## src/rtl/strip_result_streamer.sv

```systemverilog
// Streams clamped 8-bit result samples from a bank of strip BRAMs to a UART,
// one strip after another, with start/abort control and per-strip completion flags.
module strip_result_streamer #(
  parameter int unsigned N_STRIPS  = 8,
  parameter int unsigned DATA_W    = 23,
  parameter int unsigned ADDR_W    = 13,
  parameter int unsigned STRIP_LEN = 6216,
  parameter int unsigned LAST_LEN  = 5772,
  parameter int unsigned RD_LAT    = 2,
  parameter int unsigned SHIFT     = 0
) (
  input  logic                                            clk,
  input  logic                                            reset,
  input  logic                                            start,
  input  logic                                            abort,
  input  logic                                            busy,
  input  logic [N_STRIPS*DATA_W-1:0]                      rd_data,
  output logic [ADDR_W-1:0]                               rd_addr,
  output logic [((N_STRIPS > 1) ? $clog2(N_STRIPS) : 1)-1:0] rd_strip,
  output logic                                            send,
  output logic [7:0]                                      transmit_data,
  output logic [N_STRIPS-1:0]                             strip_done,
  output logic                                            all_done,
  output logic                                            active
);

  localparam int unsigned STRIP_W = (N_STRIPS > 1) ? $clog2(N_STRIPS) : 1;
  // ADDR already covers one latency cycle; RD_LAT=1 still passes through WAIT_RD once
  localparam int unsigned WAIT_CYC = (RD_LAT > 1) ? RD_LAT - 1 : 1;
  localparam int unsigned CNT_W    = 3;

  localparam logic [STRIP_W-1:0] LAST_STRIP = STRIP_W'(N_STRIPS - 1);
  localparam logic [ADDR_W-1:0]  STRIP_END  = ADDR_W'(STRIP_LEN - 1);
  localparam logic [ADDR_W-1:0]  LAST_END   = ADDR_W'(LAST_LEN - 1);
  localparam logic [CNT_W-1:0]   WAIT_END   = CNT_W'(WAIT_CYC - 1);

  typedef enum logic [2:0] {
    S_IDLE,
    S_ADDR,
    S_WAIT_RD,
    S_LOAD,
    S_TX,
    S_NEXT,
    S_DONE
  } state_t;

  state_t               state_q, state_d;
  logic [CNT_W-1:0]     wait_q, wait_d;
  logic [7:0]           tx_byte_q, tx_byte_d;
  logic [ADDR_W-1:0]    rd_addr_d;
  logic [STRIP_W-1:0]   rd_strip_d;
  logic                 send_d;
  logic [7:0]           transmit_data_d;
  logic [N_STRIPS-1:0]  strip_done_d;
  logic                 all_done_d;
  logic                 active_d;

  logic signed [DATA_W-1:0] sample_c;
  logic signed [DATA_W-1:0] shifted_c;
  logic [7:0]               byte_c;
  logic [ADDR_W-1:0]        end_addr_c;

  // Select the slice of the strip currently being read
  always_comb begin
    sample_c = '0;
    for (int unsigned k = 0; k < N_STRIPS; k++) begin
      if (rd_strip == STRIP_W'(k)) begin
        sample_c = rd_data[k*DATA_W +: DATA_W];
      end
    end
  end

  // Scale and saturate to an unsigned byte using the full signed width
  always_comb begin
    shifted_c = sample_c >>> SHIFT;
    if (shifted_c[DATA_W-1]) begin
      byte_c = 8'd0;
    end else if (shifted_c > $signed(DATA_W'(255))) begin
      byte_c = 8'd255;
    end else begin
      byte_c = shifted_c[7:0];
    end
  end

  assign end_addr_c = (rd_strip == LAST_STRIP) ? LAST_END : STRIP_END;

  // Next-state and next-output logic; rd_addr/rd_strip double as the stream counters
  always_comb begin
    state_d         = state_q;
    wait_d          = wait_q;
    tx_byte_d       = tx_byte_q;
    rd_addr_d       = rd_addr;
    rd_strip_d      = rd_strip;
    send_d          = 1'b0;
    transmit_data_d = transmit_data;
    strip_done_d    = strip_done;

    if (abort && (state_q != S_IDLE)) begin
      state_d    = S_IDLE;
      wait_d     = '0;
      rd_addr_d  = '0;
      rd_strip_d = '0;
    end else begin
      case (state_q)
        S_IDLE, S_DONE: begin
          if (start) begin
            state_d      = S_ADDR;
            rd_addr_d    = '0;
            rd_strip_d   = '0;
            strip_done_d = '0;
          end
        end
        S_ADDR: begin
          wait_d  = '0;
          state_d = S_WAIT_RD;
        end
        S_WAIT_RD: begin
          if (wait_q == WAIT_END) begin
            state_d = S_LOAD;
          end else begin
            wait_d = wait_q + CNT_W'(1);
          end
        end
        S_LOAD: begin
          tx_byte_d = byte_c;
          state_d   = S_TX;
        end
        S_TX: begin
          if (!busy) begin
            transmit_data_d = tx_byte_q;
            send_d          = 1'b1;
            state_d         = S_NEXT;
          end
        end
        S_NEXT: begin
          if (rd_addr == end_addr_c) begin
            strip_done_d[rd_strip] = 1'b1;
            rd_addr_d              = '0;
            if (rd_strip == LAST_STRIP) begin
              state_d = S_DONE;
            end else begin
              rd_strip_d = rd_strip + STRIP_W'(1);
              state_d    = S_ADDR;
            end
          end else begin
            rd_addr_d = rd_addr + ADDR_W'(1);
            state_d   = S_ADDR;
          end
        end
        default: begin
          state_d = S_IDLE;
        end
      endcase
    end

    all_done_d = (state_d == S_DONE);
    active_d   = (state_d != S_IDLE) && (state_d != S_DONE);
  end

  // State and registered outputs
  always_ff @(posedge clk or negedge reset) begin
    if (!reset) begin
      state_q       <= S_IDLE;
      wait_q        <= '0;
      tx_byte_q     <= '0;
      rd_addr       <= '0;
      rd_strip      <= '0;
      send          <= 1'b0;
      transmit_data <= '0;
      strip_done    <= '0;
      all_done      <= 1'b0;
      active        <= 1'b0;
    end else begin
      state_q       <= state_d;
      wait_q        <= wait_d;
      tx_byte_q     <= tx_byte_d;
      rd_addr       <= rd_addr_d;
      rd_strip      <= rd_strip_d;
      send          <= send_d;
      transmit_data <= transmit_data_d;
      strip_done    <= strip_done_d;
      all_done      <= all_done_d;
      active        <= active_d;
    end
  end

endmodule
```

## config.mk

```make
export PLATFORM = asap7
export DESIGN_NAME = strip_result_streamer
export DESIGN_NICKNAME = d
export VERILOG_FILES = /design/src/rtl/strip_result_streamer.sv
export SDC_FILE = /design/constraint.sdc
export NUM_CORES = 1
export LEC_CHECK = 0
export ABC_AREA = 0
export BUFFER_PORTS_ARGS = -buffer_cell BUFx2_ASAP7_75t_R
export CAP_MARGIN = 20
export CORE_UTILIZATION = 52
export CORNER = BC
export DETAILED_ROUTE_END_ITERATION = 7
export HOLD_SLACK_MARGIN = 12.0
export PLACE_DENSITY = 0.95
export SYNTH_ARGS = -nofsm -noshare
export SYNTH_HDL_FRONTEND = slang
export SYNTH_SLANG_ARGS = --single-unit
```

## constraint.sdc

```tcl
# times in ps, capacitances in fF
create_clock -name clk -period 390 [get_ports clk]
set_clock_uncertainty 10 [all_clocks]
set_input_delay 0 -clock clk [delete_from_list [all_inputs] [get_ports clk]]
set_output_delay 0 -clock clk [all_outputs]
set_load 1 [all_outputs]
```

==> Yosys cells after proc, flatten, opt, wreduce, memory -nomap -nowiden <==
Cells that the tools add are included.
{ "classes": {"addsub": 3, "magnitude_cmp": 3, "eq_ne": 22, "n_mux": 38, "bitwise": 3, "reduce_logical": 18} }
{ "ops": {"columns": ["cell", "n"], "rows": [
  ["23-bit 2-to-1 mux", 8],
  ["13-bit 2-to-1 mux", 3],
  ["3-bit 2-to-1 mux", 12],
  ["8-bit 2-to-1 mux", 4],
  ["13-bit case mux with 2 select lines", 1],
  ["3-bit == test (second input constant)", 8],
  ["23-bit by 9-bit greater-than comparator with 1-bit output (second input constant)", 1],
  ["3-bit case mux with 6 select lines", 1],
  ["8-bit case mux with 2 select lines", 1],
  ["3-bit != test (second input constant)", 5],
  ["13-bit by 1-bit adder with 13-bit output (second input constant)", 1],
  ["13-bit == test", 1],
  ["3-bit by 2-bit == test with 1-bit output (second input constant)", 4],
  ["12-bit 2-to-1 mux", 1],
  ["3-bit case mux with 2 select lines", 2],
  ["3-bit nonzero test", 4],
  ["3-bit logical NOT", 3],
  ["8-bit OR", 1],
  ["4-bit AND reduction", 2],
  ["3-bit by 1-bit adder with 3-bit output (second input constant)", 2],
  ["3-bit by 1-bit == test with 1-bit output (second input constant)", 2],
  ["2-bit AND reduction", 3],
  ["3-bit by 4-bit < comparator with 1-bit output (second input constant)", 1],
  ["1-bit 2-to-1 mux", 4],
  ["other kinds (8)", 12]
]} }
{ "totals": {"reg_bits": 49, "inputBits": 189, "word_cells": 97} }

==> Depth between registers and ports, before layout <==
Gate-level depths: netlist of the first run.
{ "logic_depth": {"ltp_word": 12, "mapped_depth": 10, "mapped_depth_nobuf": 7} }

==> Least setup slack after synthesis of the first run <==
Ideal clock, no wire load.
{ "synth_path": {"kind": "reg2reg", "startpoint": "register rd_strip[1] (netlist name)", "endpoint": "register tx_byte_q[0]", "setup_time_ps": 5.3, "arrival_time_ps": 241.5, "required_ps": 374.7, "slack_ps": 133.2, "stages_incl_launch_ff": 9, "n_path_buf": 1, "synth_period_minus_slack_ps": 256.8, "path_cell_list": "DFFASRHQNx1 -> BUFx6f -> OA211x2 -> AO21x1 -> OA21x2 -> OR5x1 -> OR4x1 -> OR3x2 -> OA22x2"} }
{ "synth_via": {"elab_chain_cells": 12} }
{ "synth_rtl": {"columns": ["item", "line", "text"], "rows": [
  ["start, declared", "19", "output logic [((N_STRIPS > 1) ? $clog2(N_STRIPS) : 1)-1:0] rd_strip,"],
  ["start signal, assigned", "178", "rd_strip <= rd_strip_d;"],
  ["3-bit logical NOT", "67", "if (rd_strip == STRIP_W'(k)) begin"],
  ["23-bit 2-to-1 mux (7 in a row)", "67", null],
  ["23-bit 2-to-1 mux (*)", "67", null],
  ["23-bit by 9-bit greater-than comparator with 1-bit output", "78", "end else if (shifted_c > $signed(DATA_W'(255))) begin"],
  ["8-bit 2-to-1 mux", "78", null],
  ["8-bit 2-to-1 mux (*)", "76", "if (shifted_c[DATA_W-1]) begin"],
  ["end signal, assigned", "176", "tx_byte_q <= tx_byte_d;"],
  ["end, declared", "49", "logic [7:0] tx_byte_q, tx_byte_d;"]
]} }
Mark *: on every way between the ends. The rest lies on a longest branch, timed or not.
A chain may end at the register's enable or synchronous reset.

==> Worst setup path after layout of the first run <==
{ "layout_path": {"startpoint": "register rd_strip[2] (netlist name)", "endpoint": "register tx_byte_q[6]"} }
The elaborated chain is that of the path after synthesis.

==> impl_metrics.tcl, run 1 <==
set metrics [dict create \
    area_delta_synth_final_pct 40.9 \
    synthCells 441 \
    dr.first_iter.drc_count 238 \
    pwr-share-clk 0.129 \
    hold_class "input pin to async pin" \
    relSlewSlack 0.504 \
    async_flop_share 1.00 \
    cts_setup_buffers 0 \
    place.gp.congestion 0.685 \
    ff2ff_path_depth 8 \
    first_global_vias 6026 \
    ctsHoldBuffers 56 \
    ff_latch_area_sq_um 18.6 \
    totalWireLength_mm 1.90 \
    crit_path_end_kind "flip-flop" \
    synth_cell_types 37 \
    ys.flop_type "DFFASRHQNx1" \
    rr_endpoint "tx_byte_q[6]" \
    cts_resized 0 \
    drv_slew 0 \
    grt.total_usage 0.147 \
    crit-reg2reg-launch "rd_strip[2]" \
    power_uw 780 \
    layout-drive-gt1-share 0.539 \
    grt_pass1_wl_mm 2.90 \
    cts_max_level 2 \
    synthTopCellsByArea "DFFASRHQNx1 (33%), AND2x2 (6.2%), AO32x1 (4.9%)" \
    swShare 0.384 \
    fmax_mhz 2940 \
    synth_top_area_cell "DFFASRHQNx1" \
    wl_m2_um 482 \
    avgSynthCellArea_sq_um 0.129 \
    yosysWarnings 1 \
    ios 224 \
    final_cell_area_sq_um 80.0 \
    fin_crit_sh 0.871 \
    dp_hpwl_mm 1.49 \
    fin_nets 940 \
    final_antenna_net_count 0 \
    tritoncts "built" \
    combinationalPowerShare 0.538 \
    status "completed" \
    seq_area_frac_synth 0.327 \
    m4_length_um 379 \
    clk_latency_ps 45 \
    grt_max_degree 50 \
    grt_remaining_overflow 0 \
    tightest_slew_ps 159 \
    critPathArrivalTime_ps 371 \
    power.density_mw_per_mm2 9750 \
    diodes 0 \
    critical_path_required_ps 422 \
    multiInputGateArea_sq_um 33.5 \
    die_h_um 12.4 \
    drc_errors 0 \
    cts_buffer_depth 2 \
    vias 6118 \
    path_class "flip-flop to flip-flop" \
    numCtsBuffers 5 \
    crit_fanout 20 \
    period_needed_ps 340 \
    start_kind "flip-flop" \
    setup_ws_ps 50.4 \
    p_int_uw 481 \
    setup_viol 0 \
    num_rows 38 \
    fp.dieW_um 12.4 \
    vias_per_cell 7.39 \
    initial_core_util 0.534 \
    place_ws_ps 75.6 \
    p_seq_frac 0.333 \
    synthesis.area_sq_um 56.8 \
    hold_viol 0 \
    timing.reg2reg.setup_slack_ps 50 \
    cts-root-buf "BUFx2" \
    dr.pass1.iters 4 \
    place_area_sq_um 75.1 \
    ir_drop_mv 5.48 \
    fillers 475 \
    ys_ff_latch 49 \
    p_sw_uw 299 \
    wl_per_cell_um 2.30 \
    synth_top_cell_area_share 0.327 \
    p_leak_uw 0.0440 \
    maxCapViolCount 0 \
    rsz0062_at_grt "no" \
    cts_num_sinks 49 \
    wl_m3_um 891 \
    clkTransAtPathRegs_ps 38 \
    io_buffers 223 \
    dieArea_sq_um 155 \
    fin_util 0.752 \
    core_area_sq_um 106 \
    setup_tns_ps 0 \
]
-- final cells by class --
type	count	share of cell area
multi-input combinational	315	0.418
timing repair buffer	284	0.260
sequential	49	0.232
tap	76	0.0277
tie	49	0.0268
inverter	47	0.0262
clock buffer	6	0.00674
clock inverter	2	0.00255
-- per-stage QoR --
step / instances / hold WS, ps
finish: 828 / 12.5
global route: 828 / 17.6
CTS: 827 / 12.1
detailed placement: 763 / 24.5
global placement: 763 / 23.4
floorplan: 489 / -26.9
-- worst max-delay path, stage by stage, from the launching register on --
cell,delay (ps)
DFFASRHQNx1,88
INVx2,43
AND3x1,39
AO22x1,29
AO211x2,17
OR5x1,35
OR3x2,34
OA22x2,23
BUFx2,14
-- kinds of logic after synthesis --
logic type,share of synthesized area
simple gates,0.269
flops,0.327
xor+xnor,0.0198
buf+inv,0.0825
compound gates,0.301
other cells,0.000771
-- registers in the layout, indices dropped and copies added (netlist names) --
| name | flops |
|---|---|
| tx_byte_q | 8 |
| wait_q | 3 |
| rd_addr | 13 |
| transmit_data | 8 |
| all_done | 1 |
| active | 1 |
| rd_strip | 3 |
| send | 1 |
| state_q | 3 |
| strip_done | 8 |
-- worst max path at each step --
stage                     cells after the start      endpoint         from  slack (ps)
after global routing                          8  tx_byte_q[6]  rd_strip[2]          41
after floorplan                               8  tx_byte_q[0]  rd_strip[1]         133
after detailed placement                      6    rd_addr[6]  rd_strip[2]          76
final                                         8  tx_byte_q[6]  rd_strip[2]          50
after global placement                        7  tx_byte_q[5]  rd_strip[0]          80
after CTS                                     8  tx_byte_q[4]  rd_strip[0]          60
-- placed cells by master, fill, tap and decap left out, types with 2 or more instances in the layout --
cell         Yosys  layout
AND5x1           2       2
AOI21x1          3       3
OA22x2           7       7
BUFx3            4       4
INVx2            3       3
AND2x2          40      40
OR5x1            6       6
INVx5            0       2
AO32x1          24      24
AO22x1          15      15
XNOR2x2          6       6
AO222x2          8       8
AO21x1          30      30
OAI21x1          7       7
OA211x2         12      12
NAND3x1          3       3
DFFASRHQNx1     49      49
OR2x2           14      14
OR4x1            8       8
NOR2x1          18      18
OA21x2          17      17
INVx1           44      44
AND4x1           6       6
BUFx2           19     285
AND3x1          21      21
NAND2x1         16      16
TIEHIx1          1      49
AO221x1         16      16
OR3x1           29      29
-- synthesized netlist by cell type, types with 7 or more instances --
cell type    number
AND2x2           40
AND3x1           21
AO21x1           30
AO221x1          16
AO222x2           8
AO22x1           15
AO32x1           24
BUFx2            19
DFFASRHQNx1      49
INVx1            44
NAND2x1          16
NOR2x1           18
OA211x2          12
OA21x2           17
OA22x2            7
OAI21x1           7
OR2x2            14
OR3x1            29
OR4x1             8
-- per-layer routing --
layer | vias to the layer above | part of all wire | track usage
M6 | 0 | 0.0011 | 0
M4 | 164 | 0.20 | 0.0832
M3 | 799 | 0.47 | 0.301
M5 | 6 | 0.077 | 0.0539
M1 | 2209 | - | -
M7 | - | 0 | 0
M2 | 2940 | 0.25 | 0.286
-- power groups by stage --
| stage | combinational (uW) | clock (uW) | sequential [uW] |
|---|---|---|---|
| floorplan | 302 | 0 | 244 |
| global placement | 363 | 0 | 262 |
| detailed placement | 371 | 0 | 264 |
| CTS | 412 | 99.1 | 259 |
| global route | 436 | 104 | 263 |
| finish | 420 | 101 | 260 |
(Power assumes the default switching activity.)
==> inputs of run 2 (changes only) <==
--- a/config.mk
+++ b/config.mk
@@ -8,11 +8,13 @@
 export ABC_AREA = 0
 export BUFFER_PORTS_ARGS = -buffer_cell BUFx2_ASAP7_75t_R
 export CAP_MARGIN = 20
+export CORE_ASPECT_RATIO = 2
 export CORE_UTILIZATION = 52
 export CORNER = BC
 export DETAILED_ROUTE_END_ITERATION = 7
 export HOLD_SLACK_MARGIN = 12.0
 export PLACE_DENSITY = 0.95
+export SLEW_MARGIN = 20
 export SYNTH_ARGS = -nofsm -noshare
 export SYNTH_HDL_FRONTEND = slang
 export SYNTH_SLANG_ARGS = --single-unit
==> run 2 against run 1 <==
  * Cell count rose by 4.1%
  * Sequential share of layout area shrank 0.34 points
  * Clock-buffer cell count shrank 1
  * Via count is 2.9% higher
  * Worst hold slack improved by 1.5 ps
  * Combinational power rose by 2%
  * Flip-flop and latch count unchanged
  * Global-route usage is 0.46 points higher
  * Critical path depth grew 1
  * Sequential power is essentially flat
  * Largest power group unchanged
==> impl_metrics.tcl, run 2 (synthesized netlist as in run 1, its figures left out) <==
set metrics [dict create \
    rsz0062_at_grt "no" \
    drv_slew 0 \
    m4_length_um 346 \
    io_buffers 223 \
    dr.first_iter.drc_count 137 \
    multiInputGateArea_sq_um 33.5 \
    setup_tns_ps 0 \
    crit_family "simple AND/OR/NAND/NOR gates" \
    critPathArrivalTime_ps 366 \
    clkTransAtPathRegs_ps 22 \
    num_rows 54 \
    critical_path_buf_inv_count 3 \
    place_ws_ps 84.1 \
    grt.total_usage 0.152 \
    grt_max_degree 50 \
    dp_hpwl_mm 1.60 \
    hold_viol 0 \
    layout_common_cells "BUFx2 (281), DFFASRHQNx1 (49), TIEHIx1 (49)" \
    totalWireLength_mm 2.01 \
    crit_fanout 25 \
    crit_path_end_kind "flip-flop" \
    period_needed_ps 333 \
    ff2ff_path_depth 9 \
    hold_class "input pin to async pin" \
    tightest_slew_ps 171 \
    setup_viol 0 \
    power_uw 793 \
    numCtsBuffers 5 \
    cts_num_sinks 49 \
    initial_core_util 0.530 \
    critical_path_required_ps 422 \
    grt_remaining_overflow 0 \
    fmax_mhz 3000 \
    start_kind "flip-flop" \
    rr_endpoint "tx_byte_q[7]" \
    wl_per_cell_um 2.33 \
    largest_reg_flops 13 \
    slowest_stage "DFFASRHQNx1" \
    vias 6296 \
    wl_m3_mm 1.03 \
    hold_ws_ps 14.1 \
    routed.top_layer "M5" \
    vias_per_cell 7.30 \
    dr.pass1.iters 4 \
    place.gp.congestion 0.639 \
    cts_max_level 2 \
    tritoncts "built" \
    relSlewSlack 0.466 \
    wl_m2_um 463 \
    first_global_vias 6173 \
    cts_resized 0 \
    layout-drive-gt1-share 0.540 \
    area_delta_synth_final_pct 43.0 \
    fin_util 0.758 \
    diodes 0 \
    maxCapViolCount 0 \
    status "completed" \
    path_cells "INVx2 -> AND3x1 -> AO32x1 -> OR5x1 -> OR4x1 -> OR4x1 -> BUFx2 -> AO22x1 -> BUFx2" \
    clk_latency_ps 45 \
    setup_ws_ps 56.7 \
    path_class "flip-flop to flip-flop" \
    crit-reg2reg-launch "rd_strip[0]" \
    drc_errors 0 \
    cts_buffer_depth 2 \
    core_area_sq_um 107 \
    dieArea_sq_um 157 \
    cts-root-buf "BUFx4" \
    final_antenna_net_count 0 \
    ff_latch_area_sq_um 18.6 \
    fp.dieW_um 9.39 \
    timing.reg2reg.setup_slack_ps 57 \
    fin_crit_sh 0.855 \
    grt_pass1_wl_mm 3.02 \
    cpPeakStageDelay_ps 68 \
    top_register "rd_addr" \
    ios 224 \
    final_common_cell "BUFx2" \
    die_h_um 16.8 \
    fin_nets 942 \
    p_leak_uw 0.0443 \
    fillers 506 \
    ir_drop_mv 2.95 \
    power.density_mw_per_mm2 9770 \
]
## run 2: cell count changes in the layout (fill, tap and decap cells not counted)
cell and change:
BUFx6f +1, INVx4 +1, BUFx4 +5, BUFx2 -4
INVx3 +1, BUFx8 -1, INVx5 -1
## run 2: tightest hold or removal path, cell delays in order
cell   delay (ps)
BUFx2          10
BUFx2          12
BUFx2          12
BUFx2          12
BUFx2          54
## run 2: report_power, final
part	switching [uW]	internal, uW
combinational	190	239
sequential	51.2	210
clock	66.8	36.2
## run 2: per-layer routing
layer  vias up  track usage
M1        2213            -
M2        3132        0.258
M3         787        0.337
M4         164       0.0721
M5           0       0.0721
M6           0            0
M7           -            0
## run 2: final cells by class
type / count / share of cell area
clock buffers: 5 / 0.00629
clock inverters: 3 / 0.00323
multi-input cells: 315 / 0.412
well taps: 108 / 0.0388
tie cells: 49 / 0.0264
flip-flops and latches: 49 / 0.229
repair buffers: 286 / 0.258
inverters: 47 / 0.0259
## run 2: through the flow
stage               cells  cell area (sq um)
floorplan             489               58.9
global placement      796               76.2
detailed placement    796               76.2
CTS                   862               81.2
global route          862               81.2
finish                862               81.2
## run 2: what timing repair did
action,in CTS,in global routing
endpoints found under the hold margin,96,0
hold buffers,58,0
setup buffers,0,0
## run 2: worst max-delay path by stage
stage	startpoint	to	slack [ps]	depth (start not counted)
after global routing	rd_strip[0]	tx_byte_q[7]	54	9
final	rd_strip[0]	tx_byte_q[7]	57	9
after floorplan	rd_strip[1]	tx_byte_q[0]	133	8
after CTS	rd_strip[0]	tx_byte_q[7]	66	9
after detailed placement	rd_strip[0]	tx_byte_q[0]	84	7
after global placement	rd_strip[1]	tx_byte_q[2]	89	8
==> inputs of run 3 (changes only) <==
--- a/config.mk
+++ b/config.mk
@@ -9,11 +9,11 @@
 export BUFFER_PORTS_ARGS = -buffer_cell BUFx2_ASAP7_75t_R
 export CAP_MARGIN = 20
 export CORE_ASPECT_RATIO = 2
-export CORE_UTILIZATION = 52
+export CORE_UTILIZATION = 35
 export CORNER = BC
 export DETAILED_ROUTE_END_ITERATION = 7
 export HOLD_SLACK_MARGIN = 12.0
-export PLACE_DENSITY = 0.95
+export PLACE_DENSITY = 0.69
 export SLEW_MARGIN = 20
 export SYNTH_ARGS = -nofsm -noshare
 export SYNTH_HDL_FRONTEND = slang
==> run 3 against run 2 <==
  * Power down 0.64%
  * Critical path type unchanged
  * Maximum frequency increased by 4.9%
  * Cell count grew 2.9%
  * Combinational power decreased by 0.9%
  * Register-to-register slack better by 16 ps
  * Critical path depth rose by 1
  * Wire length shrank 0.40%
  * Core utilization fell by 25 points
  * Largest power group unchanged
==> impl_metrics.tcl, run 3 (synthesized netlist as in run 1, its figures left out) <==
set metrics [dict create \
    fp.dieW_um 11.0 \
    critPathArrivalTime_ps 350 \
    final_common_cell "BUFx2" \
    area_delta_synth_final_pct 44.3 \
    power.density_mw_per_mm2 9620 \
    grt.total_usage 0.108 \
    dp_hpwl_mm 1.65 \
    period_needed_ps 318 \
    place_ws_ps 96.7 \
    crit_family "compound AO/OA/AOI/OAI gates" \
    place.gp.congestion 0.624 \
    core_area_sq_um 160 \
    cts_max_level 2 \
    grt_pass1_wl_mm 3.04 \
    cts_num_sinks 49 \
    p_leak_uw 0.0443 \
    dr.pass1.iters 4 \
    num_rows 66 \
    critical_path_buf_inv_count 3 \
    ir_drop_mv 2.40 \
    vias_per_cell 6.72 \
    setup_ws_ps 72.2 \
    initial_core_util 0.355 \
    fmax_mhz 3150 \
    hold_class "input pin to async pin" \
    power_uw 788 \
    rsz0062_at_grt "no" \
    crit_path_end_kind "flip-flop" \
    final_cell_area_sq_um 81.9 \
    final_antenna_net_count 0 \
    totalWireLength_mm 2.00 \
    cts_setup_buffers 0 \
    pwr-share-clk 0.133 \
    p_sw_uw 303 \
    grt_remaining_overflow 0 \
    ff_latch_area_sq_um 18.6 \
    numCtsBuffers 5 \
    largest_reg_flops 13 \
    path_cells "BUFx3 -> OA211x2 -> AO21x1 -> OA21x2 -> OR5x1 -> OR4x1 -> OR4x1 -> BUFx2 -> AO22x1 -> BUFx2" \
    drv_slew 0 \
    path_class "flip-flop to flip-flop" \
    start_kind "flip-flop" \
    multiInputGateArea_sq_um 33.5 \
    crit_fanout 38 \
    status "completed" \
    fillers 893 \
    cts_resized 0 \
    tightest_slew_ps 173 \
    clk_latency_ps 45 \
    wl_per_cell_um 2.26 \
    m4_length_um 245 \
    slowest_stage "DFFASRHQNx1" \
    cts-root-buf "BUFx4" \
    io_buffers 223 \
    drc_errors 0 \
    hold_ws_ps 14.2 \
    swShare 0.385 \
    critical_path_required_ps 422 \
    first_global_vias 6011 \
    setup_tns_ps 0 \
    hold_viol 0 \
    top_register "rd_addr" \
    grt_max_degree 50 \
    wl_m2_um 549 \
    vias 5960 \
    tritoncts "built" \
    layout_common_cells "BUFx2 (281), DFFASRHQNx1 (49), TIEHIx1 (49)" \
    dr.first_iter.drc_count 147 \
    cts_buffer_depth 2 \
    p_seq_frac 0.329 \
    setup_viol 0 \
    die_h_um 20.0 \
    cpPeakStageDelay_ps 48 \
    combinationalPowerShare 0.539 \
    clkTransAtPathRegs_ps 22 \
    relSlewSlack 0.461 \
    place_area_sq_um 76.9 \
    p_int_uw 485 \
    wl_m3_mm 1.03 \
    ios 224 \
    dieArea_sq_um 220 \
    layout-drive-gt1-share 0.540 \
    fin_nets 943 \
    maxCapViolCount 0 \
    diodes 0 \
    fin_crit_sh 0.815 \
]
-- run 3: cell types whose count changed in the layout (fill, tap and decap cells not counted) --
| cell | previous run | this run |
|---|---|---|
| BUFx3 | 4 | 6 |
| BUFx6f | 1 | 0 |
-- run 3: path summary, 6_finish.rpt --
check / from / end / slack (ps) / cells after the start
hold / removal: reset / wait_q[0] / 14 / 5
max in group asynchronous: reset / transmit_data[7] / 314 / 5
setup / recovery: rd_strip[0] / tx_byte_q[7] / 72 / 10
hold reg to reg: strip_done[0] / strip_done[0] / 37 / 2
setup reg to reg: rd_strip[0] / tx_byte_q[7] / 72 / 10
min in group clk: rd_data[68] / tx_byte_q[3] / 17 / 6
-- run 3: what timing repair did --
item	4_1_cts	5_1_grt
endpoints found under the hold margin	96	0
hold buffers	58	0
endpoints found under the setup margin	0	0
-- run 3: power groups by stage --
stage               combinational [uW]  clock [uW]  sequential (uW)
global placement                   371           0              262
finish                             425         105              259
CTS                                421         105              258
detailed placement                 375           0              263
floorplan                          302           0              244
global route                       441         111              262
-- run 3: metrics by stage --
stage / util / instances
2_1_floorplan: - / 489
3_3_place_gp: 0.481 / 821
3_5_place_dp: 0.481 / 821
4_1_cts: 0.513 / 887
5_1_grt: 0.513 / 887
6_report: 0.513 / 887
-- run 3: area by class of cell --
type                    instances  area share
multi-input cells             315       0.409
repair buffers                287       0.256
flip-flops and latches         49       0.227
well taps                     132      0.0470
tie cells                      49      0.0262
inverters                      47      0.0256
clock buffers                   5     0.00623
clock inverters                 3     0.00320
-- run 3: metal layers --
metal | global-route usage | share of wire | up-vias
M7 | 0 | 0 | -
M6 | 0 | 0 | 2
M5 | 0.0561 | 0.087 | 2
M4 | 0.0444 | 0.12 | 150
M3 | 0.241 | 0.52 | 582
M2 | 0.185 | 0.27 | 3009
M1 | - | - | 2215
-- run 3: tightest hold or removal path: cells and delay by family --
family   cells  cell delay [ps]
buf+inv      5              102
